This design was run with a modified .lib file in place of the original IHP SG13G2 PDK's. Gate delays, capacitances and power were changed (see the excerpt below), so these are not the results of the original IHP SG13G2. The PDK's .lef, .gds and wire RC files are unchanged.

### src/rtl/framebuffer_scanout.sv
// Raster-order reader of the pixel memory that generates VGA hsync/vsync/de timing.
// Stage 0 drives the memory read port; stage 1 aligns the syncs with the returned pixel data.
module framebuffer_scanout #(
    parameter int unsigned HOR_ACTIVE_PIXELS = 640,
    parameter int unsigned HOR_FRONT_PORCH   = 16,
    parameter int unsigned HOR_SYNC          = 96,
    parameter int unsigned HOR_BACK_PORCH    = 48,
    parameter int unsigned VER_ACTIVE_PIXELS = 480,
    parameter int unsigned VER_FRONT_PORCH   = 10,
    parameter int unsigned VER_SYNC          = 2,
    parameter int unsigned VER_BACK_PORCH    = 33,
    parameter int unsigned SYNC_ACTIVE_LOW   = 1,
    parameter int unsigned READ_DATA_WIDTH   = 1,
    localparam int unsigned PIX_TOTAL = HOR_ACTIVE_PIXELS * VER_ACTIVE_PIXELS,
    localparam int unsigned ADDR_W    = (PIX_TOTAL > 1) ? $clog2(PIX_TOTAL) : 1
) (
    input  logic                       clk,
    input  logic                       rst,
    output logic                       read_enable,
    output logic [ADDR_W-1:0]          read_addr,
    input  logic [READ_DATA_WIDTH-1:0] read_data,
    output logic                       hsync,
    output logic                       vsync,
    output logic                       de,
    output logic [READ_DATA_WIDTH-1:0] pixel,
    output logic                       vblank,
    output logic                       frame_done
);

    localparam int unsigned H_TOTAL  = HOR_ACTIVE_PIXELS + HOR_FRONT_PORCH + HOR_SYNC + HOR_BACK_PORCH;
    localparam int unsigned V_TOTAL  = VER_ACTIVE_PIXELS + VER_FRONT_PORCH + VER_SYNC + VER_BACK_PORCH;
    localparam int unsigned H_W      = (H_TOTAL > 1) ? $clog2(H_TOTAL) : 1;
    localparam int unsigned V_W      = (V_TOTAL > 1) ? $clog2(V_TOTAL) : 1;
    localparam int unsigned HS_START = HOR_ACTIVE_PIXELS + HOR_FRONT_PORCH;
    localparam int unsigned HS_END   = HS_START + HOR_SYNC;
    localparam int unsigned VS_START = VER_ACTIVE_PIXELS + VER_FRONT_PORCH;
    localparam int unsigned VS_END   = VS_START + VER_SYNC;
    localparam logic        SYNC_ON  = (SYNC_ACTIVE_LOW == 0);

    logic [H_W-1:0]    h_cnt_q, h_cnt_d;
    logic [V_W-1:0]    v_cnt_q, v_cnt_d;
    logic [ADDR_W-1:0] addr_q, addr_d;
    logic              hsync_q, hsync_d;
    logic              vsync_q, vsync_d;
    logic              de_q;
    logic              frame_done_q;

    logic [31:0] h_ext, v_ext;
    logic        active, last_pix;

    assign h_ext = 32'(h_cnt_q);
    assign v_ext = 32'(v_cnt_q);

    always_comb begin
        active   = (h_ext < HOR_ACTIVE_PIXELS) && (v_ext < VER_ACTIVE_PIXELS);
        last_pix = (h_ext == HOR_ACTIVE_PIXELS - 1) && (v_ext == VER_ACTIVE_PIXELS - 1);

        h_cnt_d = h_cnt_q;
        v_cnt_d = v_cnt_q;
        if (h_ext == H_TOTAL - 1) begin
            h_cnt_d = '0;
            v_cnt_d = (v_ext == V_TOTAL - 1) ? '0 : v_cnt_q + 1'b1;
        end else begin
            h_cnt_d = h_cnt_q + 1'b1;
        end

        // Address follows the raster by incrementing; wrap is keyed on position, not address.
        addr_d = addr_q;
        if (active) begin
            addr_d = last_pix ? '0 : addr_q + 1'b1;
        end

        hsync_d = ((h_ext >= HS_START) && (h_ext < HS_END)) ? SYNC_ON : ~SYNC_ON;
        vsync_d = ((v_ext >= VS_START) && (v_ext < VS_END)) ? SYNC_ON : ~SYNC_ON;
    end

    always_ff @(posedge clk or posedge rst) begin
        if (rst) begin
            h_cnt_q      <= '0;
            v_cnt_q      <= '0;
            addr_q       <= '0;
            hsync_q      <= ~SYNC_ON;
            vsync_q      <= ~SYNC_ON;
            de_q         <= 1'b0;
            frame_done_q <= 1'b0;
        end else begin
            h_cnt_q      <= h_cnt_d;
            v_cnt_q      <= v_cnt_d;
            addr_q       <= addr_d;
            hsync_q      <= hsync_d;
            vsync_q      <= vsync_d;
            de_q         <= active;
            frame_done_q <= last_pix;
        end
    end

    // Counters already sit at (0,0) during reset, so stage-0 outputs are gated by rst explicitly.
    always_comb begin
        read_enable = active && !rst;
        read_addr   = (active && !rst) ? addr_q : '0;
        vblank      = (v_ext >= VER_ACTIVE_PIXELS) && !rst;
        hsync       = hsync_q;
        vsync       = vsync_q;
        de          = de_q;
        frame_done  = frame_done_q;
        pixel       = de_q ? read_data : '0;
    end

endmodule

### config.mk
export PLATFORM = ihp-sg13g2
export DESIGN_NAME = framebuffer_scanout
export DESIGN_NICKNAME = d
export VERILOG_FILES = /design/src/rtl/framebuffer_scanout.sv
export SDC_FILE = /design/constraint.sdc
export NUM_CORES = 1
export LEC_CHECK = 0
export BUFFER_PORTS_ARGS = -buffer_cell sg13g2_buf_2
export CORE_ASPECT_RATIO = 2
export CORE_MARGIN = 25
export CORE_UTILIZATION = 48
export CTS_CLUSTER_DIAMETER = 50
export DETAILED_ROUTE_END_ITERATION = 10
export LIB_FILES = /design/modified/sg13g2_stdcell_typ_1p20V_25C.lib
export PLACE_DENSITY = 0.73
export SLEW_MARGIN = 20
export SYNTH_ARGS = -nofsm -noshare
export SYNTH_HDL_FRONTEND = slang
export SYNTH_SLANG_ARGS = --single-unit
### constraint.sdc
create_clock -name clk -period 2.8 [get_ports clk]
set_clock_uncertainty 0.15 [all_clocks]
set_input_delay 0.14 -clock clk [delete_from_list [all_inputs] [get_ports clk]]
set_output_delay 0.14 -clock clk [all_outputs]
set_load 0.01 [all_outputs]
### ihp-sg13g2_excerpts/config.mk
# From ihp-sg13g2/config.mk (excerpt)
# A value set with ?= is a default, which the design's own settings replace.
export DONT_USE_CELLS += \
sg13g2_lgcp_1 \
sg13g2_sighold \
sg13g2_slgcp_1 \
sg13g2_dfrbp_2
export MIN_ROUTING_LAYER    ?= Metal2
export MAX_ROUTING_LAYER    ?= Metal5
### ihp-sg13g2_excerpts/tech.lef
# From ihp-sg13g2/lef/sg13g2_tech.lef (excerpt)
LAYER Metal1
  TYPE ROUTING ;
  DIRECTION HORIZONTAL ;
  PITCH 0.42 ;
  WIDTH 0.16 ;
END Metal1
LAYER Metal2
  TYPE ROUTING ;
  DIRECTION VERTICAL ;
  PITCH 0.48 ;
  WIDTH 0.20 ;
END Metal2
LAYER Metal3
  TYPE ROUTING ;
  DIRECTION HORIZONTAL ;
  PITCH 0.42 ;
  WIDTH 0.20 ;
END Metal3
LAYER Metal4
  TYPE ROUTING ;
  DIRECTION VERTICAL ;
  PITCH 0.48 ;
  WIDTH 0.20 ;
END Metal4
LAYER Metal5
  TYPE ROUTING ;
  DIRECTION HORIZONTAL ;
  PITCH 0.42 ;
  WIDTH 0.20 ;
END Metal5
# From ihp-sg13g2/lef/sg13g2_stdcell.lef (excerpt)
SITE CoreSite
  CLASS CORE ;
  SIZE 0.48 BY 3.78 ;
END CoreSite
### ihp-sg13g2_excerpts/setRC.tcl
# From ihp-sg13g2/setRC.tcl (excerpt)
# kohm/um and pF/um, for estimates until the routed wires are extracted.
set_layer_rc -layer Metal2 -resistance 2.53519E-03 -capacitance 1.69121E-04
set_layer_rc -layer Metal3 -resistance 1.54329E-03 -capacitance 1.82832E-04
set_layer_rc -layer Metal4 -resistance 6.31424E-04 -capacitance 1.66454E-04
set_layer_rc -layer Metal5 -resistance 6.84051E-04 -capacitance 8.57431E-05
set_wire_rc -signal -resistance 2.07259E-03 -capacitance 1.73072E-04
set_wire_rc -clock -resistance 2.48603E-03 -capacitance 1.44812E-04
### ihp-sg13g2_excerpts/modified/cells.lib
/* Modified .lib (not the original IHP SG13G2 values) */
/* Excerpt of the modified library that the flow read. Cells: for some kinds of gate, the type with
   the most instances after synthesis (run 1). It also covers part of the worst setup path after
   layout (run 1). Delay tables are given for some arcs of that path, cut to the rows and columns
   near its slews and loads. The other tables are samples, cut to their first index points.
   Everything else is left out. */
/* /design/modified/sg13g2_stdcell_typ_1p20V_25C.lib (modified) */
library (sg13g2_stdcell_typ_1p20V_25C) {
  delay_model : table_lookup;
  capacitive_load_unit (1,pf);
  leakage_power_unit : "1pW";
  time_unit : "1ns";
  voltage_unit : "1V";
  nom_voltage : 1.2;
  power_lut_template (POWER_7x7ds1) {
    variable_1 : input_transition_time;
    variable_2 : total_output_net_capacitance;
  }
  lu_table_template (TIMING_DELAY_7x7ds1) {
    variable_1 : input_net_transition;
    variable_2 : total_output_net_capacitance;
  }
  power_lut_template (passive_POWER_7x1ds1) {
    variable_1 : input_transition_time;
  }
  cell (sg13g2_a21oi_1) {
    area : 9.072;
    cell_leakage_power : 214.072;
    pin (Y) {
      direction : "output";
      function : "!((A1*A2)+B1)";
      max_capacitance : 0.3;
      timing () {
        related_pin : "A1";
        timing_sense : negative_unate;
        timing_type : combinational;
        cell_rise (TIMING_DELAY_7x7ds1) {
          index_1 ("0.0186, 0.0966, 0.174");
          index_2 ("0.001, 0.0234, 0.039");
          values ( \
            "0.0806855, 0.307369, 0.462226", \
            "0.124954, 0.363199, 0.518785", \
            "0.149187, 0.410137, 0.567703" \
          );
        }
      }
    }
    pin (A1) {
      direction : "input";
      capacitance : 0.00325503;
      rise_capacitance : 0.00322479;
      fall_capacitance : 0.00328527;
    }
    pin (A2) {
      direction : "input";
      capacitance : 0.00329345;
      rise_capacitance : 0.00334349;
      fall_capacitance : 0.00324341;
    }
    pin (B1) {
      direction : "input";
      capacitance : 0.00310855;
      rise_capacitance : 0.0031847;
      fall_capacitance : 0.00303241;
    }
  }
  cell (sg13g2_and2_1) {
    area : 9.072;
    cell_leakage_power : 262.835;
    pin (X) {
      direction : "output";
      function : "(A*B)";
      max_capacitance : 0.3;
      timing () {
        related_pin : "B";
        timing_sense : positive_unate;
        timing_type : combinational;
        cell_fall (TIMING_DELAY_7x7ds1) {
          index_1 ("0.0186, 0.0966, 0.174");
          index_2 ("0.001, 0.0234, 0.039, 0.0648");
          values ( \
            "0.0755771, 0.145097, 0.188212, 0.259168", \
            "0.11976, 0.190671, 0.233963, 0.304853", \
            "0.14866, 0.221229, 0.264669, 0.335683" \
          );
        }
      }
      internal_power () {
        related_pin : "B";
        rise_power (POWER_7x7ds1) {
          index_1 ("0.0186, 0.0966, 0.174");
          index_2 ("0.001, 0.0234");
          values ( \
            "0.00794628, 0.00835555", \
            "0.00769558, 0.00806195", \
            "0.00764991, 0.00795531" \
          );
        }
      }
    }
    pin (A) {
      direction : "input";
      capacitance : 0.00292394;
      rise_capacitance : 0.00292603;
      fall_capacitance : 0.00292185;
    }
    pin (B) {
      direction : "input";
      capacitance : 0.00291654;
      rise_capacitance : 0.00297792;
      fall_capacitance : 0.00285515;
    }
  }
  cell (sg13g2_and3_1) {
    area : 12.7008;
    pin (X) {
      direction : "output";
      function : "(A*B*C)";
      max_capacitance : 0.3;
      timing () {
        related_pin : "B";
        timing_sense : positive_unate;
        timing_type : combinational;
        cell_fall (TIMING_DELAY_7x7ds1) {
          index_1 ("0.0966, 0.174, 0.3294");
          index_2 ("0.0234, 0.039");
          values ( \
            "0.198261, 0.241662", \
            "0.230206, 0.273676", \
            "0.277599, 0.321232" \
          );
        }
      }
    }
    pin (A) {
      direction : "input";
      capacitance : 0.00291608;
      rise_capacitance : 0.00290789;
      fall_capacitance : 0.00292425;
    }
    pin (B) {
      direction : "input";
      capacitance : 0.00289157;
      rise_capacitance : 0.00294001;
      fall_capacitance : 0.00284313;
    }
    pin (C) {
      direction : "input";
      capacitance : 0.00290085;
      rise_capacitance : 0.0029631;
      fall_capacitance : 0.0028386;
    }
  }
  cell (sg13g2_buf_1) {
    area : 7.2576;
    cell_leakage_power : 199.674;
    pin (X) {
      direction : "output";
      function : "A";
      max_capacitance : 0.3;
      timing () {
        related_pin : "A";
        timing_sense : positive_unate;
        timing_type : combinational;
        cell_fall (TIMING_DELAY_7x7ds1) {
          index_1 ("0.0966, 0.174");
          index_2 ("0.001, 0.0234, 0.039");
          values ( \
            "0.0923198, 0.153507, 0.191252", \
            "0.113855, 0.176541, 0.214404" \
          );
        }
      }
    }
    pin (A) {
      direction : "input";
      capacitance : 0.00334982;
      rise_capacitance : 0.00339324;
      fall_capacitance : 0.00330639;
    }
  }
  cell (sg13g2_buf_2) {
    area : 9.072;
    pin (X) {
      direction : "output";
      function : "A";
      max_capacitance : 0.6;
      timing () {
        related_pin : "A";
        timing_sense : positive_unate;
        timing_type : combinational;
        cell_fall (TIMING_DELAY_7x7ds1) {
          index_1 ("0.0186, 0.0966");
          index_2 ("0.001, 0.0468");
          values ( \
            "0.0659315, 0.132373", \
            "0.105115, 0.172961" \
          );
        }
      }
    }
    pin (A) {
      direction : "input";
      capacitance : 0.0038765;
      rise_capacitance : 0.00394124;
      fall_capacitance : 0.00381177;
    }
  }
  cell (sg13g2_dfrbpq_1) {
    area : 48.9888;
    cell_leakage_power : 893.403;
    pin (Q) {
      direction : "output";
      function : "IQ";
      max_capacitance : 0.3;
      timing () {
        related_pin : "CLK";
        timing_sense : non_unate;
        timing_type : rising_edge;
        cell_rise (TIMING_DELAY_7x7ds1) {
          index_1 ("0.0186, 0.0966, 0.174");
          index_2 ("0.0234, 0.039, 0.0648, 0.108");
          values ( \
            "0.39437, 0.471472, 0.599401, 0.812186", \
            "0.46227, 0.539579, 0.66687, 0.879795", \
            "0.507745, 0.585034, 0.712306, 0.925166" \
          );
        }
      }
    }
    pin (CLK) {
      direction : "input";
      capacitance : 0.00396064;
      rise_capacitance : 0.00424617;
      fall_capacitance : 0.00362752;
      internal_power () {
        rise_power (passive_POWER_7x1ds1) {
          index_1 ("0.0186, 0.0966, 0.174");
          values ( \
            "0.0117096, 0.0113001, 0.0113281" \
          );
        }
      }
    }
    pin (D) {
      direction : "input";
      capacitance : 0.00203006;
      rise_capacitance : 0.00201563;
      fall_capacitance : 0.0020445;
    }
    pin (RESET_B) {
      direction : "input";
      capacitance : 0.00727392;
      rise_capacitance : 0.00728812;
      fall_capacitance : 0.00726208;
    }
    ff (IQ,IQN) {
      clear : "RESET_B'";
      clocked_on : "CLK";
      next_state : "D";
    }
  }
  cell (sg13g2_inv_1) {
    area : 5.4432;
    cell_leakage_power : 114.036;
    pin (Y) {
      direction : "output";
      function : "!(A)";
      max_capacitance : 0.3;
      timing () {
        related_pin : "A";
        timing_sense : negative_unate;
        timing_type : combinational;
        cell_rise (TIMING_DELAY_7x7ds1) {
          index_1 ("0.0186, 0.0966");
          index_2 ("0.001, 0.0234");
          values ( \
            "0.0370165, 0.152814", \
            "0.0717001, 0.229282" \
          );
        }
      }
    }
    pin (A) {
      direction : "input";
      capacitance : 0.00349829;
      rise_capacitance : 0.00356142;
      fall_capacitance : 0.00343517;
    }
  }
  cell (sg13g2_mux2_1) {
    area : 18.144;
    cell_leakage_power : 352.265;
    pin (X) {
      direction : "output";
      function : "(!S*A0)+(S*A1)";
      max_capacitance : 0.3;
      timing () {
        related_pin : "A0";
        timing_sense : positive_unate;
        timing_type : combinational;
        cell_rise (TIMING_DELAY_7x7ds1) {
          index_1 ("0.0186, 0.0966, 0.174");
          index_2 ("0.001, 0.0234");
          values ( \
            "0.120532, 0.228273", \
            "0.174713, 0.282962", \
            "0.211583, 0.321194" \
          );
        }
      }
    }
    pin (A0) {
      direction : "input";
      capacitance : 0.00325324;
      rise_capacitance : 0.00330292;
      fall_capacitance : 0.00320355;
    }
    pin (A1) {
      direction : "input";
      capacitance : 0.00337499;
      rise_capacitance : 0.00342447;
      fall_capacitance : 0.00332551;
    }
    pin (S) {
      direction : "input";
      capacitance : 0.00590886;
      rise_capacitance : 0.00596301;
      fall_capacitance : 0.00585472;
    }
  }
  cell (sg13g2_nand3_1) {
    area : 9.072;
    cell_leakage_power : 194.422;
    pin (Y) {
      direction : "output";
      function : "!(A*B*C)";
      max_capacitance : 0.3;
    }
    pin (A) {
      direction : "input";
      capacitance : 0.00383009;
      rise_capacitance : 0.00387793;
      fall_capacitance : 0.00378225;
    }
    pin (B) {
      direction : "input";
      capacitance : 0.00400262;
      rise_capacitance : 0.00414283;
      fall_capacitance : 0.00386241;
    }
    pin (C) {
      direction : "input";
      capacitance : 0.0039623;
      rise_capacitance : 0.00412333;
      fall_capacitance : 0.00380126;
    }
  }
  cell (sg13g2_nand4_1) {
    area : 10.8864;
    pin (Y) {
      direction : "output";
      function : "!(A*B*C*D)";
      max_capacitance : 0.3;
      timing () {
        related_pin : "D";
        timing_sense : negative_unate;
        timing_type : combinational;
        cell_fall (TIMING_DELAY_7x7ds1) {
          index_1 ("0.174, 0.3294, 0.6408");
          index_2 ("0.001, 0.0234");
          values ( \
            "0.14168, 0.351048", \
            "0.170789, 0.396497", \
            "0.21015, 0.473062" \
          );
        }
      }
    }
    pin (A) {
      direction : "input";
      capacitance : 0.00381847;
      rise_capacitance : 0.00386029;
      fall_capacitance : 0.00377664;
    }
    pin (B) {
      direction : "input";
      capacitance : 0.00400375;
      rise_capacitance : 0.00413228;
      fall_capacitance : 0.00387521;
    }
    pin (C) {
      direction : "input";
      capacitance : 0.00402866;
      rise_capacitance : 0.0041741;
      fall_capacitance : 0.00388323;
    }
    pin (D) {
      direction : "input";
      capacitance : 0.00398912;
      rise_capacitance : 0.00415129;
      fall_capacitance : 0.00382697;
    }
  }
  cell (sg13g2_nor2_1) {
    area : 7.2576;
    cell_leakage_power : 105.313;
    pin (Y) {
      direction : "output";
      function : "!(A+B)";
      max_capacitance : 0.3;
      timing () {
        related_pin : "A";
        timing_sense : negative_unate;
        timing_type : combinational;
        cell_rise (TIMING_DELAY_7x7ds1) {
          index_1 ("0.0186, 0.0966");
          index_2 ("0.001, 0.0234, 0.039");
          values ( \
            "0.0587271, 0.242084, 0.367774", \
            "0.0918548, 0.285656, 0.411769" \
          );
        }
      }
    }
    pin (A) {
      direction : "input";
      capacitance : 0.00413532;
      rise_capacitance : 0.00409656;
      fall_capacitance : 0.00417408;
    }
    pin (B) {
      direction : "input";
      capacitance : 0.00396992;
      rise_capacitance : 0.00407017;
      fall_capacitance : 0.00386966;
    }
  }
  cell (sg13g2_o21ai_1) {
    area : 9.072;
    cell_leakage_power : 254.546;
    pin (Y) {
      direction : "output";
      function : "!((A1+A2)*B1)";
      max_capacitance : 0.3;
      timing () {
        related_pin : "A1";
        timing_sense : negative_unate;
        timing_type : combinational;
        cell_rise (TIMING_DELAY_7x7ds1) {
          index_1 ("0.0186, 0.0966, 0.174");
          index_2 ("0.001, 0.0234");
          values ( \
            "0.0828835, 0.277297", \
            "0.118232, 0.31748", \
            "0.141216, 0.351869" \
          );
        }
      }
    }
    pin (A1) {
      direction : "input";
      capacitance : 0.00330412;
      rise_capacitance : 0.0033949;
      fall_capacitance : 0.00321334;
    }
    pin (A2) {
      direction : "input";
      capacitance : 0.00327379;
      rise_capacitance : 0.00345699;
      fall_capacitance : 0.00309059;
    }
    pin (B1) {
      direction : "input";
      capacitance : 0.00314544;
      rise_capacitance : 0.00323363;
      fall_capacitance : 0.00305725;
    }
  }
  cell (sg13g2_or3_1) {
    area : 12.7008;
    cell_leakage_power : 231.654;
    pin (X) {
      direction : "output";
      function : "(A+B+C)";
      max_capacitance : 0.3;
      timing () {
        related_pin : "A";
        timing_sense : positive_unate;
        timing_type : combinational;
        cell_rise (TIMING_DELAY_7x7ds1) {
          index_1 ("0.0186, 0.0966, 0.174");
          index_2 ("0.001, 0.0234");
          values ( \
            "0.0619741, 0.126909", \
            "0.101224, 0.166538", \
            "0.127909, 0.194271" \
          );
        }
      }
    }
    pin (A) {
      direction : "input";
      capacitance : 0.00370975;
      rise_capacitance : 0.00372488;
      fall_capacitance : 0.00369463;
    }
    pin (B) {
      direction : "input";
      capacitance : 0.00361451;
      rise_capacitance : 0.00366706;
      fall_capacitance : 0.00356196;
    }
    pin (C) {
      direction : "input";
      capacitance : 0.0034364;
      rise_capacitance : 0.00357413;
      fall_capacitance : 0.0032987;
    }
  }
  cell (sg13g2_xnor2_1) {
    area : 14.5152;
    cell_leakage_power : 414.854;
    pin (Y) {
      direction : "output";
      function : "!(A^B)";
      max_capacitance : 0.3;
      timing () {
        related_pin : "A";
        timing_sense : non_unate;
        timing_type : combinational;
        cell_rise (TIMING_DELAY_7x7ds1) {
          index_1 ("0.0186, 0.0966, 0.174");
          index_2 ("0.001, 0.0234, 0.039");
          values ( \
            "0.0897536, 0.307585, 0.455973", \
            "0.135197, 0.360662, 0.50965", \
            "0.163428, 0.406506, 0.556781" \
          );
        }
      }
      internal_power () {
        related_pin : "B";
        rise_power (POWER_7x7ds1) {
          index_1 ("0.0186, 0.0966, 0.174");
          index_2 ("0.001, 0.0234, 0.039");
          values ( \
            "0.0093865, 0.00934749, 0.00913453", \
            "0.00898861, 0.00917464, 0.00912944", \
            "0.0089952, 0.00919109, 0.0091262" \
          );
        }
      }
    }
    pin (A) {
      direction : "input";
      capacitance : 0.0069148;
      rise_capacitance : 0.00695563;
      fall_capacitance : 0.00687398;
    }
    pin (B) {
      direction : "input";
      capacitance : 0.00625862;
      rise_capacitance : 0.00628482;
      fall_capacitance : 0.00623242;
    }
  }
}
Results with the modified .lib:
=== Word level (Yosys, flattened, before mapping) ===
Index checks and enable logic that the tools add are counted.

* Register bits after elaboration: 43
* Output and inout port bits: 26

* Add/sub/neg operators: 3
* $lt $le $gt $ge: 7
* Equality and inequality tests: 4
* Multiplexer cells: 7
* Reduce and logical (&&, ||, !) cells: 7

{| class="wikitable"
|+ Operators by type and width
! kind !! number
|-
| $mux 19 || 2
|-
| $eq 10x10->1 const B || 3
|-
| $add 10x1->10 const B || 2
|-
| $ge 10x9->1 const B || 2
|-
| $lt 10x10->1 const B || 2
|-
| $lt 10x9->1 const B || 2
|-
| $mux 10 || 2
|-
| $add 19x1->19 const B || 1
|-
| $eq 10x9->1 const B || 1
|-
| $ge 10x10->1 const B || 1
|-
| $logic_and 1x1->1 || 6
|-
| $mux 1 || 3
|-
| $logic_not 1->1 || 1
|}

=== Depth between registers and ports, before layout ===
Gate-level depths: netlist (run 1).

* Depth after elaboration: 4
* Gate-level depth with buffers: 7
* Gate-level depth less buffers: 5

=== Worst setup path after synthesis (run 1) ===
Ideal clock, no wire load.

* Kind: input to output
* From: input rst
* To: output read_addr[10]
* Arrival time: 2530 ps
* Setup slack: -20 ps
* Cell stages on the path: 4
* Path buffers: 1
* Path through: inv_1 > and2_1 > buf_1 > and2_1

* Cells in the longest elaborated chain, start to end: 3

{| class="wikitable"
|+ RTL lines
! what !! line !! source
|-
| from (decl) || 18 || <nowiki>input logic rst,</nowiki>
|-
| $logic_not 1->1 || n/a ||
|-
| $logic_and 1x1->1 || n/a ||
|-
| named net read_enable || 19 || <nowiki>output logic read_enable,</nowiki>
|-
| $mux 19 || 100 || <nowiki>read_addr = (active && !rst) ? addr_q : '0;</nowiki>
|-
| to (decl) || 20 || <nowiki>output logic [ADDR_W-1:0] read_addr,</nowiki>
|}

The timed path passes the listed nets, and every way through them passes these cells.

=== Final worst setup path (run 1) ===
* From: register v_cnt_q[5]
* To: output read_addr[12]

* Cells in the longest elaborated chain, start to end: 4

{| class="wikitable"
|+ RTL lines
! what !! line !! source
|-
| from (decl) || 41 || <nowiki>logic [V_W-1:0] v_cnt_q, v_cnt_d;</nowiki>
|-
| from (signal assigned) || 88 || <nowiki>v_cnt_q <= v_cnt_d;</nowiki>
|-
| $lt 10x9->1 || 55 || <nowiki>active = (h_ext < HOR_ACTIVE_PIXELS) && (v_ext < VER_ACTIVE_PIXELS);</nowiki>
|-
| $logic_and 1x1->1 || 55 ||
|-
| $logic_and 1x1->1 || 100 ||
|-
| $mux 19 || 100 ||
|}

No other way between the ends.

=== Cells and area after synthesis (run 1), for the excerpt's cell types ===
{| class="wikitable"
|+ Instances and area
! library cell !! number !! area (um^2)
|-
| dfrbpq_1 || 43 || 2106.5
|-
| nor2_1 || 24 || 174.2
|-
| and2_1 || 23 || 208.7
|-
| xnor2_1 || 16 || 232.2
|-
| nand3_1 || 14 || 127.0
|-
| nand4_1 || 13 || 141.5
|-
| o21ai_1 || 9 || 81.6
|-
| inv_1 || 8 || 43.5
|-
| and3_1 || 4 || 50.8
|-
| buf_1 || 4 || 29.0
|-
| a21oi_1 || 3 || 27.2
|-
| or3_1 || 2 || 25.4
|-
| buf_2 || 2 || 18.1
|-
| mux2_1 || 1 || 18.1
|-
| other types (11) || 52 || 604.1
|-
| all cells || 218 || 3888.2
|}

=== Cell delays on the worst setup path of the routed design (run 1) ===
Loads are pin plus wire capacitance. Wire resistance can move a delay away from a plain table lookup.

* Kind: register to output
* Clock arrival at the launching flip-flop: 0.2756 ns

{| class="wikitable"
|+ Arcs
! library cell !! timing arc !! edge in and out !! input wire delay (ns) !! input transition (ns) !! fanout !! load capacitance (pF) !! arc delay (ns) !! output arrival (ns)
|-
| dfrbpq_1 || CLK->Q || rise->rise || 0.0000 || 0.0603 || 6 || 0.0400 || 0.5123 || 0.7879
|-
| nand4_1 || D->Y || rise->fall || 0.0010 || 0.2973 || 4 || 0.0204 || 0.3573 || 1.1462
|-
| and3_1 || B->X || fall->fall || 0.0004 || 0.2988 || 6 || 0.0353 || 0.3011 || 1.4477
|-
| and2_1 || B->X || fall->fall || 0.0001 || 0.1445 || 8 || 0.0389 || 0.2519 || 1.6998
|-
| buf_1 || A->X || fall->fall || 0.0006 || 0.1555 || 8 || 0.0360 || 0.2011 || 1.9014
|-
| and2_1 || B->X || fall->fall || 0.0009 || 0.1271 || 1 || 0.0056 || 0.1457 || 2.0479
|-
| buf_2 || A->X || fall->fall || 0.0000 || 0.0391 || 1 || 0.0127 || 0.0932 || 2.1412
|}

* Arrival time: 2.1414 ns
* Data required time: 2.5100 ns
* Setup slack: 0.3686 ns

Results with the modified .lib:
==> results of run 1 <==
## kinds of logic (layout without fill, tap and decap cells)
kind of cell    after synthesis  after routing  share of synthesized area
simple gates                113            113                      0.271
flops                        43             43                      0.542
xor+xnor                     32             32                      0.119
mux                           1              1                    0.00467
compound gates               14             14                     0.0336
buf+inv                      15             65                     0.0294
## registers in the layout (all words and copies together) (netlist names)
register and count:
addr_q 19, h_cnt_q 10, v_cnt_q 10, de 1
frame_done 1, hsync 1, vsync 1
## power by group through the flow
stage	Clock, W	Combinational, W	Sequential (W)
2_1_floorplan	0	0.0000129	0.000876
3_3_place_gp	0	0.0000226	0.000875
3_5_place_dp	0	0.0000227	0.000875
4_1_cts	0.000347	0.0000228	0.000860
5_1_grt	0.000374	0.0000246	0.000859
6_report	0.000341	0.0000222	0.000861
## final timing paths
check                                        from                     end  slack (ps)  cells past startpoint
setup reg to reg             h_cnt_q[0]$_DFF_PP0_  v_cnt_q[8]$_DFFE_PP0P_         390                      7
setup / recovery           v_cnt_q[5]$_DFFE_PP0P_           read_addr[12]         370                      6
hold / removal                                rst  v_cnt_q[3]$_DFFE_PP0P_         260                      2
min in group clk                        read_data                   pixel         370                      3
hold reg to reg            v_cnt_q[9]$_DFFE_PP0P_  v_cnt_q[9]$_DFFE_PP0P_         380                      1
max in group asynchronous                     rst   addr_q[5]$_DFFE_PP0P_        1630                      4
## cells in the final DEF (no fill, tap or decap), drive strengths merged, types with 4 or more instances in the layout
master,instances
nand2b,5
and4,4
nor3,4
dfrbpq,43
nand3,14
buf,57
nor4,6
nor2,24
nand2,13
xor2,16
and3,5
and2,23
nand4,13
xnor2,16
inv,8
o21ai,9
## cell type report
cell class	count	area (µm²)	share of cell area
flip-flops and latches	43	2110	0.483
clock buffers	14	176	0.0403
inverters	8	45.4	0.0104
multi-input cells	160	1670	0.382
repair buffers	43	367	0.0840
## worst register-to-register path, stage delays in order (launching register included)
cell,delay [ps]
sg13g2_dfrbpq_1,450
sg13g2_and4_1,370
sg13g2_nand2_1,180
sg13g2_nor3_1,200
sg13g2_buf_1,270
sg13g2_buf_2,170
sg13g2_nand4_1,160
sg13g2_xnor2_1,220
## routing by layer
metal | vias up | GRT usage
Metal4 | 0 | 0
Metal2 | 729 | 0.157
Metal3 | 27 | 0.0541
Metal1 | 871 | -
Metal5 | - | 0
## per-stage QoR
stage	worst slack (ps)	total power (W)
finish	369	0.00122
global placement	550	0.000897
CTS	331	0.00123
global route	160	0.00126
detailed placement	424	0.000897
floorplan	711	0.000889
==> impl_metrics.ini, run 1 <==
[die]
fp.dieArea_um2 = 20100
initial_core_util = 0.496
core_region_area_um2 = 7840
num_rows = 33
io_pins = 29
die_w_um = 114
die_h_um = 177
taps = 0

[pwr]
sw_frac_of_total = 0.159
sequentialPowerShare = 0.703
p_int_w = 0.00103
leakagePower_nw = 388
power.share.combinational = 0.018
cellPowerDensity_nw_per_um2 = 281
power.share.clock = 0.279
power_switching_w = 0.000194
power.ir.vdd_worst_mv = 3.17

[logic_synthesis]
syn-instance-count = 218
synth_largest_type_area_fraction = 0.542
synthDistinctLibCells = 25
yosys_most_used_dff = sg13g2_dfrbpq_1
avgSynthCellArea_um2 = 17.8
synth_seq_area_share = 0.542
yosys_register_bits = 43
synth-warning-count = 1
most_repeated_cell_in_the_gate_level_netlist_after_synthesis = sg13g2_dfrbpq_1
synth_common_cells = 43 x sg13g2_dfrbpq_1, 24 x sg13g2_nor2_1, 23 x sg13g2_and2_1, 16 x sg13g2_xnor2_1, 16 x sg13g2_xor2_1
synth_area_leader_cell = sg13g2_dfrbpq_1
syn_nets = 221
syn-cell-area_um2 = 3890
ranking_of_synthesized_cells_by_area = sg13g2_dfrbpq_1 54%, sg13g2_xnor2_1 6.0%, sg13g2_xor2_1 6.0%

[hold_path]
worstHoldPathType = in2async

[global_routing]
total_global_routing_track_utilization = 0.0497
grt_antenna_before_repair = 0
grt_first_pass_wirelength_um = 10700
grt_pass1_vias = 1578
globalRoute.totalOverflow = 0
pin_count_of_the_biggest_net_entering_global_routing = 9

[timing]
fmax_mhz = 411
final.period_utilization = 0.868
max_fanout_violation_count = 0
final_hold_viol_count = 0
rsz0062_at_grt = false
relSlewSlack = 0.785
post_route_setup_tns_ps = 0
report.final.setup_viol = 0
timing.final.crit_period_ps = 2430
max_slew.worst_pin.slew_ps = 539
fin_worst_hold_slack_ps = 258
maxSlewViolCount = 0

[cts]
clkTransAtPathRegs_ps = 60
cts_tree = done
postCtsResizedCells = 0
cts-htree-levels = 3
clock_sinks = 43
inserted_clock_buffers = 9
post-cts-setup-buffer-count = 0
clock_tree.root_cell = sg13g2_buf_4
post_cts_hold_buffer_count = 0
skew_pair_late_insertion_delay_ps = 280
clock_path_buffers = 2

[outcome]
outcome = complete, no violations

[worst_setup_path]
worstSetupPathType = reg2out
required_time_at_the_endpoint_of_the_critical_path_ps = 2510
critical_path.endpoint_type = output pin
path_common_cell = sg13g2_and2_1
timing.critical_path.max_delay_family = simple AND/OR/NAND/NOR gates
critPathSlowestCell = sg13g2_dfrbpq_1
critical_path.cell_chain = nand4_1 -> and3_1 -> and2_1 -> buf_1 -> and2_1 -> buf_2
crit_path_start_kind = flip-flop
critical_path_buf_inv_count = 2
crit_path_max_fanout = 8
arrival_ps = 2140
critPathMaxStageDelay_ps = 510

[place]
placement.cell_area_um2 = 4190
place_congestion = 0.504
portbufs = 28
post-place-cells = 254
place_hpwl_um = 5150

[routing]
routed-via-count = 1627
postRouteAntennaNets = 0
metal4_length_um = 101
drcViolationCount = 0
vias_per_cell = 6.07
routed_wl_um = 6590
detailroute.wirelength.metal3_um = 2120
routed_wire_length_per_instance_um = 24.6
detail_route.wirelength.metal2_um = 4370
drt-pass1-iter-count = 4
drt_first_iter_violations = 122
top_signal_layer_used = Metal4

[layout]
antenna-diode-count = 0
number_of_fill_cells_in_the_layout = 458
post-route-util = 0.556
layout.nets = 268
finish.cell_count_without_fillers = 268
layout-drive-gt1-share = 0.179
final_design_area_no_fill_um2 = 4360
area.growth.synth_to_final_pct = 12.2

[flow_run]
cap_viol_max_count = 0
No activity file was read; power rests on OpenSTA's default activity.
==> inputs of run 2 (changes only) <==
- ABC_AREA: unset -> 1
- PLACE_DENSITY: 0.73 -> 0.72
- REMOVE_ABC_BUFFERS: unset -> 1
Results with the modified .lib:
==> run 2 against run 1 <==
Largest power group unchanged. Synthesized area grew 2.8%. Clock-buffer cell count unchanged. Final area up 4.1%. Largest cell class unchanged. Global-route usage increased by 0.13 points. Sequential share of layout area down 1.9 points.
==> impl_metrics.ini, run 2 <==
[outcome]
outcome = complete, no violations

[timing]
post_route_setup_tns_ps = 0
rsz0062_at_grt = false
final.period_utilization = 0.892
final_hold_viol_count = 0
report.final.setup_viol = 0
fmax_mhz = 401
max_fanout_violation_count = 0
timing.final.crit_period_ps = 2500
relSlewSlack = 0.841
max_slew.worst_pin.slew_ps = 399
maxSlewViolCount = 0

[cts]
clock_path_buffers = 2
cts-htree-levels = 3
clock_sinks = 43
skew_pair_late_insertion_delay_ps = 280
cts_tree = done
inserted_clock_buffers = 9
clkTransAtPathRegs_ps = 60
clock_tree.root_cell = sg13g2_buf_4

[worst_setup_path]
critPathCapture = read_addr[8]
timing.critical_path.max_delay_family = simple AND/OR/NAND/NOR gates
critPathMaxStageDelay_ps = 430
critical_path.cell_chain = inv_4 -> nor2_1 -> nand3_1 -> nand3_1 -> nor2_2 -> inv_2 -> buf_1 -> nor2_1 -> buf_2
crit_path_max_fanout = 7
ff2ff_path_depth = 9
worstSetupPathType = reg2out
reg2reg_slack_ps = 310
required_time_at_the_endpoint_of_the_critical_path_ps = 2510
levels_on_crit_path = 9
crit_path_start_kind = flip-flop
rr_startpoint = v_cnt_q[7]$_DFFE_PP0P_
arrival_ps = 2210
timing.rr.end = addr_q[6]$_DFFE_PP0P_
critPathSlowestCell = sg13g2_dfrbpq_1
critical_path.endpoint_type = output pin
critical_path_buf_inv_count = 4
critical_path.startpoint = v_cnt_q[7]$_DFFE_PP0P_

[layout]
area.growth.synth_to_final_pct = 13.5
largest_reg_flops = 19
layout-drive-gt1-share = 0.167
antenna-diode-count = 0
post-route-util = 0.570
regMostFlops = addr_q
number_of_fill_cells_in_the_layout = 470
layout.nets = 329
top_regs = addr_q x19, h_cnt_q x10, v_cnt_q x10
commonest_non_fill_non_tap_cells_in_the_layout = 43 x sg13g2_nor2_1, 43 x sg13g2_dfrbpq_1, 41 x sg13g2_nand2_1, 41 x sg13g2_inv_1, 33 x sg13g2_buf_2

[logic_synthesis]
synth-warning-count = 1
yosys_most_used_dff = sg13g2_dfrbpq_1
yosys_register_bits = 43
synth_largest_type_area_fraction = 0.527
avgSynthCellArea_um2 = 14.7
ranking_of_synthesized_cells_by_area = sg13g2_dfrbpq_1 53%, sg13g2_nor2_1 7.8%, sg13g2_nand2_1 7.4%
syn-cell-area_um2 = 4000
syn-instance-count = 272
synth_common_cells = 43 x sg13g2_dfrbpq_1, 43 x sg13g2_nor2_1, 42 x sg13g2_inv_1, 41 x sg13g2_nand2_1, 20 x sg13g2_nand3_1
synthDistinctLibCells = 28
synth_seq_area_share = 0.527
synth_area_leader_cell = sg13g2_dfrbpq_1

[die]
die_h_um = 179
num_rows = 33
io_pins = 29
core_region_area_um2 = 7960
die_w_um = 115
taps = 0
fp.dieArea_um2 = 20500
initial_core_util = 0.502

[pwr]
power.ir.vdd_worst_mv = 5.38
cellPowerDensity_nw_per_um2 = 270
leakagePower_nw = 383

[place]
place_hpwl_um = 5690
portbufs = 28
place_congestion = 0.480

[global_routing]
grt_pass1_vias = 1809
pin_count_of_the_biggest_net_entering_global_routing = 9
globalRoute.totalOverflow = 0
total_global_routing_track_utilization = 0.0510
grt_antenna_before_repair = 0
grt_first_pass_wirelength_um = 11200

[routing]
drcViolationCount = 0
postRouteAntennaNets = 0
routed_wire_length_per_instance_um = 21.4
drt_first_iter_violations = 137
routed_wl_um = 7040
vias_per_cell = 5.68
drt-pass1-iter-count = 6
routed-via-count = 1869

[flow_run]
cap_viol_max_count = 0

[hold_path]
worstHoldPathType = in2out
## run 2: cell count changes in the layout (fill, tap and decap cells not counted), moves of 8 or more
| cell | delta |
|---|---|
| sg13g2_inv_1 | +34 |
| sg13g2_nor2_1 | +19 |
| sg13g2_nand4_1 | -8 |
| sg13g2_and2_1 | -15 |
| sg13g2_xnor2_1 | -10 |
| sg13g2_nand2_1 | +29 |
| sg13g2_xor2_1 | -14 |
## run 2: kinds of logic after synthesis
family / count (synthesis) / synth area share
xor gates and xnor gates: 8 / 0.0290
DFF: 43 / 0.527
AOI/OAI and AO/OA: 23 / 0.0540
and+or+nand+nor: 150 / 0.321
buffers and inverters: 48 / 0.0690
## run 2: area by class of cell
class	instances	area [µm²]	area share
flip-flops and latches	43	2110	0.464
multi-input cells	181	1620	0.356
repair buffers	45	377	0.0831
inverters	46	263	0.0580
clock buffers	14	176	0.0388
## run 2: worst min path at each step
stage / endpoint / depth (start not counted) / from / slack (ps)
2_1_floorplan: read_addr[0] / 1 / rst / 180
3_3_place_gp: frame_done / 1 / frame_done$_DFF_PP0_ / 360
3_5_place_dp: frame_done / 1 / frame_done$_DFF_PP0_ / 370
4_1_cts: pixel / 4 / read_data / 400
5_1_grt: read_addr[0] / 3 / rst / 430
6_report: pixel / 4 / read_data / 390
## run 2: layer usage
metal / GRT usage / wire length, µm / vias up
Metal1: - / - / 1007
Metal2: 0.147 / 4170 / 820
Metal3: 0.0631 / 2540 / 42
Metal4: 0.00441 / 332 / 0
Metal5: 0 / 0 / -
## run 2: worst register-to-register path, delay by kind of cell, from the launching register on
| family | cells | stage delay (ps) |
|---|---|---|
| compound gates | 1 | 120 |
| buf+inv | 2 | 360 |
| flops | 1 | 430 |
| simple gates | 6 | 1190 |
## run 2: report_power, final
| part | internal (W) | switching [W] |
|---|---|---|
| combinational | 0.00000561 | 0.0000175 |
| clock | 0.000163 | 0.000179 |
| sequential | 0.000861 | 0 |
| total | 0.00103 | 0.000197 |
## run 2: stage by stage
stage	hold WS [ps]	area (µm²)	power, W	setup slack (ps)	std cells
2_1_floorplan	183	3980	0.000890	-27.9	270
3_3_place_gp	364	4350	0.000898	290	314
3_5_place_dp	373	4350	0.000898	217	314
4_1_cts	399	4530	0.00123	40.2	328
5_1_grt	434	4540	0.00126	28.3	329
6_report	393	4540	0.00123	303	329
## run 2: repair_timing
item                       4_1_cts  5_1_grt
hold buffers                     0        0
resized for setup                0        1
setup endpoints to repair        0       14
setup buffers                    0        1
==> inputs of run 3 (changes only) <==
--- a/config.mk
+++ b/config.mk
@@ -11,3 +11,3 @@
 export CORE_MARGIN = 25
-export CORE_UTILIZATION = 48
+export CORE_UTILIZATION = 52
 export CTS_CLUSTER_DIAMETER = 50
@@ -15,3 +15,3 @@
 export LIB_FILES = /design/modified/sg13g2_stdcell_typ_1p20V_25C.lib
-export PLACE_DENSITY = 0.72
+export PLACE_DENSITY = 0.77
 export REMOVE_ABC_BUFFERS = 1
--- a/constraint.sdc
+++ b/constraint.sdc
@@ -4,2 +4,2 @@
 set_output_delay 0.14 -clock clk [all_outputs]
-set_load 0.01 [all_outputs]
+set_load 0.05 [all_outputs]
Results with the modified .lib:
==> run 3 against run 2 <==
Register-to-register slack improved by 90 ps. Global-route usage increased by 0.20 points. Worst setup slack improved by 12 ps. Sequential cell count unchanged.
==> impl_metrics.ini, run 3 (synthesis results as in run 2) <==
[layout]
seqCellArea_um2 = 2110
finish.cell_count_without_fillers = 328
layout.nets = 328
area.growth.synth_to_final_pct = 13.3
final_design_area_no_fill_um2 = 4530
layout-drive-gt1-share = 0.165
number_of_fill_cells_in_the_layout = 426
top_regs = addr_q x19, h_cnt_q x10, v_cnt_q x10
largest_reg_flops = 19
antenna-diode-count = 0
regMostFlops = addr_q
multi_input_comb_area_um2 = 1620
post-route-util = 0.610
commonest_non_fill_non_tap_cells_in_the_layout = 43 x sg13g2_nor2_1, 43 x sg13g2_dfrbpq_1, 42 x sg13g2_inv_1

[pwr]
power.ir.vdd_worst_mv = 5.42
power.share.combinational = 0.023
power_switching_w = 0.000203
power.share.clock = 0.279
sequentialPowerShare = 0.699
cellPowerDensity_nw_per_um2 = 272
p_int_w = 0.00103
leakagePower_nw = 332
post-layout-total-power_w = 0.00123
sw_frac_of_total = 0.164

[routing]
routed_wl_um = 6980
postRouteAntennaNets = 0
routed-via-count = 1843
vias_per_cell = 5.62
drcViolationCount = 0
drt-pass1-iter-count = 4
routed_wire_length_per_instance_um = 21.3
drt_first_iter_violations = 130

[place]
place_worst_setup_slack_ps = 335
placement.cell_area_um2 = 4350
place_congestion = 0.497
portbufs = 28
place_hpwl_um = 5590
post-place-cells = 313

[global_routing]
grt_pass1_vias = 1747
globalRoute.totalOverflow = 0
total_global_routing_track_utilization = 0.0530
grt_first_pass_wirelength_um = 11200
grt_antenna_before_repair = 0
pin_count_of_the_biggest_net_entering_global_routing = 9

[die]
num_rows = 32
fp.dieArea_um2 = 19500
taps = 0
core_region_area_um2 = 7430
die_w_um = 112
io_pins = 29
die_h_um = 174
initial_core_util = 0.538

[timing]
max_slew.worst_pin.slew_ps = 355
max_fanout_violation_count = 0
relSlewSlack = 0.858
setup_slack_ps = 316
maxSlewViolCount = 0
rsz0062_at_grt = false
timing.final.crit_period_ps = 2480
report.final.setup_viol = 0
final.period_utilization = 0.887
fmax_mhz = 403
final_hold_viol_count = 0

[cts]
clkTransAtPathRegs_ps = 50
clock_sinks = 43
skew_pair_late_insertion_delay_ps = 280
cts_tree = done
cts-htree-levels = 3
inserted_clock_buffers = 9
clock_path_buffers = 2
clock_tree.root_cell = sg13g2_buf_4

[worst_setup_path]
timing.rr.end = v_cnt_q[7]$_DFFE_PP0P_
crit_path_start_kind = flip-flop
critical_path_buf_inv_count = 4
critical_path.endpoint_type = output pin
reg2reg_slack_ps = 400
arrival_ps = 2190
critPathMaxStageDelay_ps = 430
critPathSlowestCell = sg13g2_dfrbpq_1
critical_path.cell_chain = inv_4 -> nor2_1 -> nand3_1 -> nand3_1 -> nor2_2 -> inv_2 -> buf_1 -> nor2_1 -> buf_2
rr_startpoint = h_cnt_q[0]$_DFF_PP0_
timing.critical_path.max_delay_family = simple AND/OR/NAND/NOR gates
crit_path_max_fanout = 7
required_time_at_the_endpoint_of_the_critical_path_ps = 2510
ff2ff_path_depth = 8
worstSetupPathType = reg2out

[outcome]
outcome = complete, no violations

[hold_path]
worstHoldPathType = reg2reg
worst_hold_path.endpoint = h_cnt_q[3]$_DFF_PP0_
min_from = h_cnt_q[3]$_DFF_PP0_
worstHoldPathCells = 1

[flow_run]
cap_viol_max_count = 0
run 3: cell count changes in the layout (fill, tap and decap cells not counted):
| cell | before | now |
|---|---|---|
| sg13g2_buf_1 | 17 | 16 |
| sg13g2_inv_1 | 41 | 42 |
| sg13g2_inv_2 | 4 | 3 |
run 3: per-stage QoR:
| step | TNS [ps] | hold slack [ps] |
|---|---|---|
| detailed placement | 0 | 388 |
| global placement | 0 | 374 |
| finish | 0 | 407 |
| CTS | 0 | 415 |
| global route | 0 | 453 |
| floorplan | -1620 | 256 |
run 3: cell type report:
| type | count | share of cell area |
|---|---|---|
| Multi-Input combinational cell | 181 | 0.357 |
| Clock buffer | 14 | 0.0388 |
| Sequential cell | 43 | 0.465 |
| Timing Repair Buffer | 44 | 0.0817 |
| Inverter | 46 | 0.0577 |
run 3: power by group through the flow:
stage | Sequential, W | Clock [W] | Combinational [W]
after floorplan | 0.000878 | 0 | 0.0000174
after CTS | 0.000860 | 0.000349 | 0.0000288
after global placement | 0.000875 | 0 | 0.0000285
after global routing | 0.000859 | 0.000374 | 0.0000307
final | 0.000861 | 0.000343 | 0.0000282
after detailed placement | 0.000875 | 0 | 0.0000288
run 3: timing repair:
item / 4_1_cts / 5_1_grt
setup endpoints to repair: 1 / 0
endpoints found under the hold margin: 0 / 0
setup buffers: 1 / 0
hold buffers: 0 / 0
gates resized for setup: 0 / 0
run 3: worst max-delay path by stage:
stage,start,to,slack [ps],cells after the start
6_report,v_cnt_q[7]$_DFFE_PP0P_,read_addr[13],320,9
5_1_grt,h_cnt_q[0]$_DFF_PP0_,v_cnt_q[7]$_DFFE_PP0P_,40,8
4_1_cts,v_cnt_q[7]$_DFFE_PP0P_,read_addr[13],320,9
3_5_place_dp,v_cnt_q[7]$_DFFE_PP0P_,read_addr[13],340,9
3_3_place_gp,v_cnt_q[7]$_DFFE_PP0P_,addr_q[7]$_DFFE_PP0P_,380,9
2_1_floorplan,rst,addr_q[0]$_DFFE_PP0P_,-30,1
run 3: routing by layer:
metal	global-route usage	wire length [µm]
Metal2	0.158	4350
Metal4	0	220
Metal5	0	0
Metal3	0.0645	2410
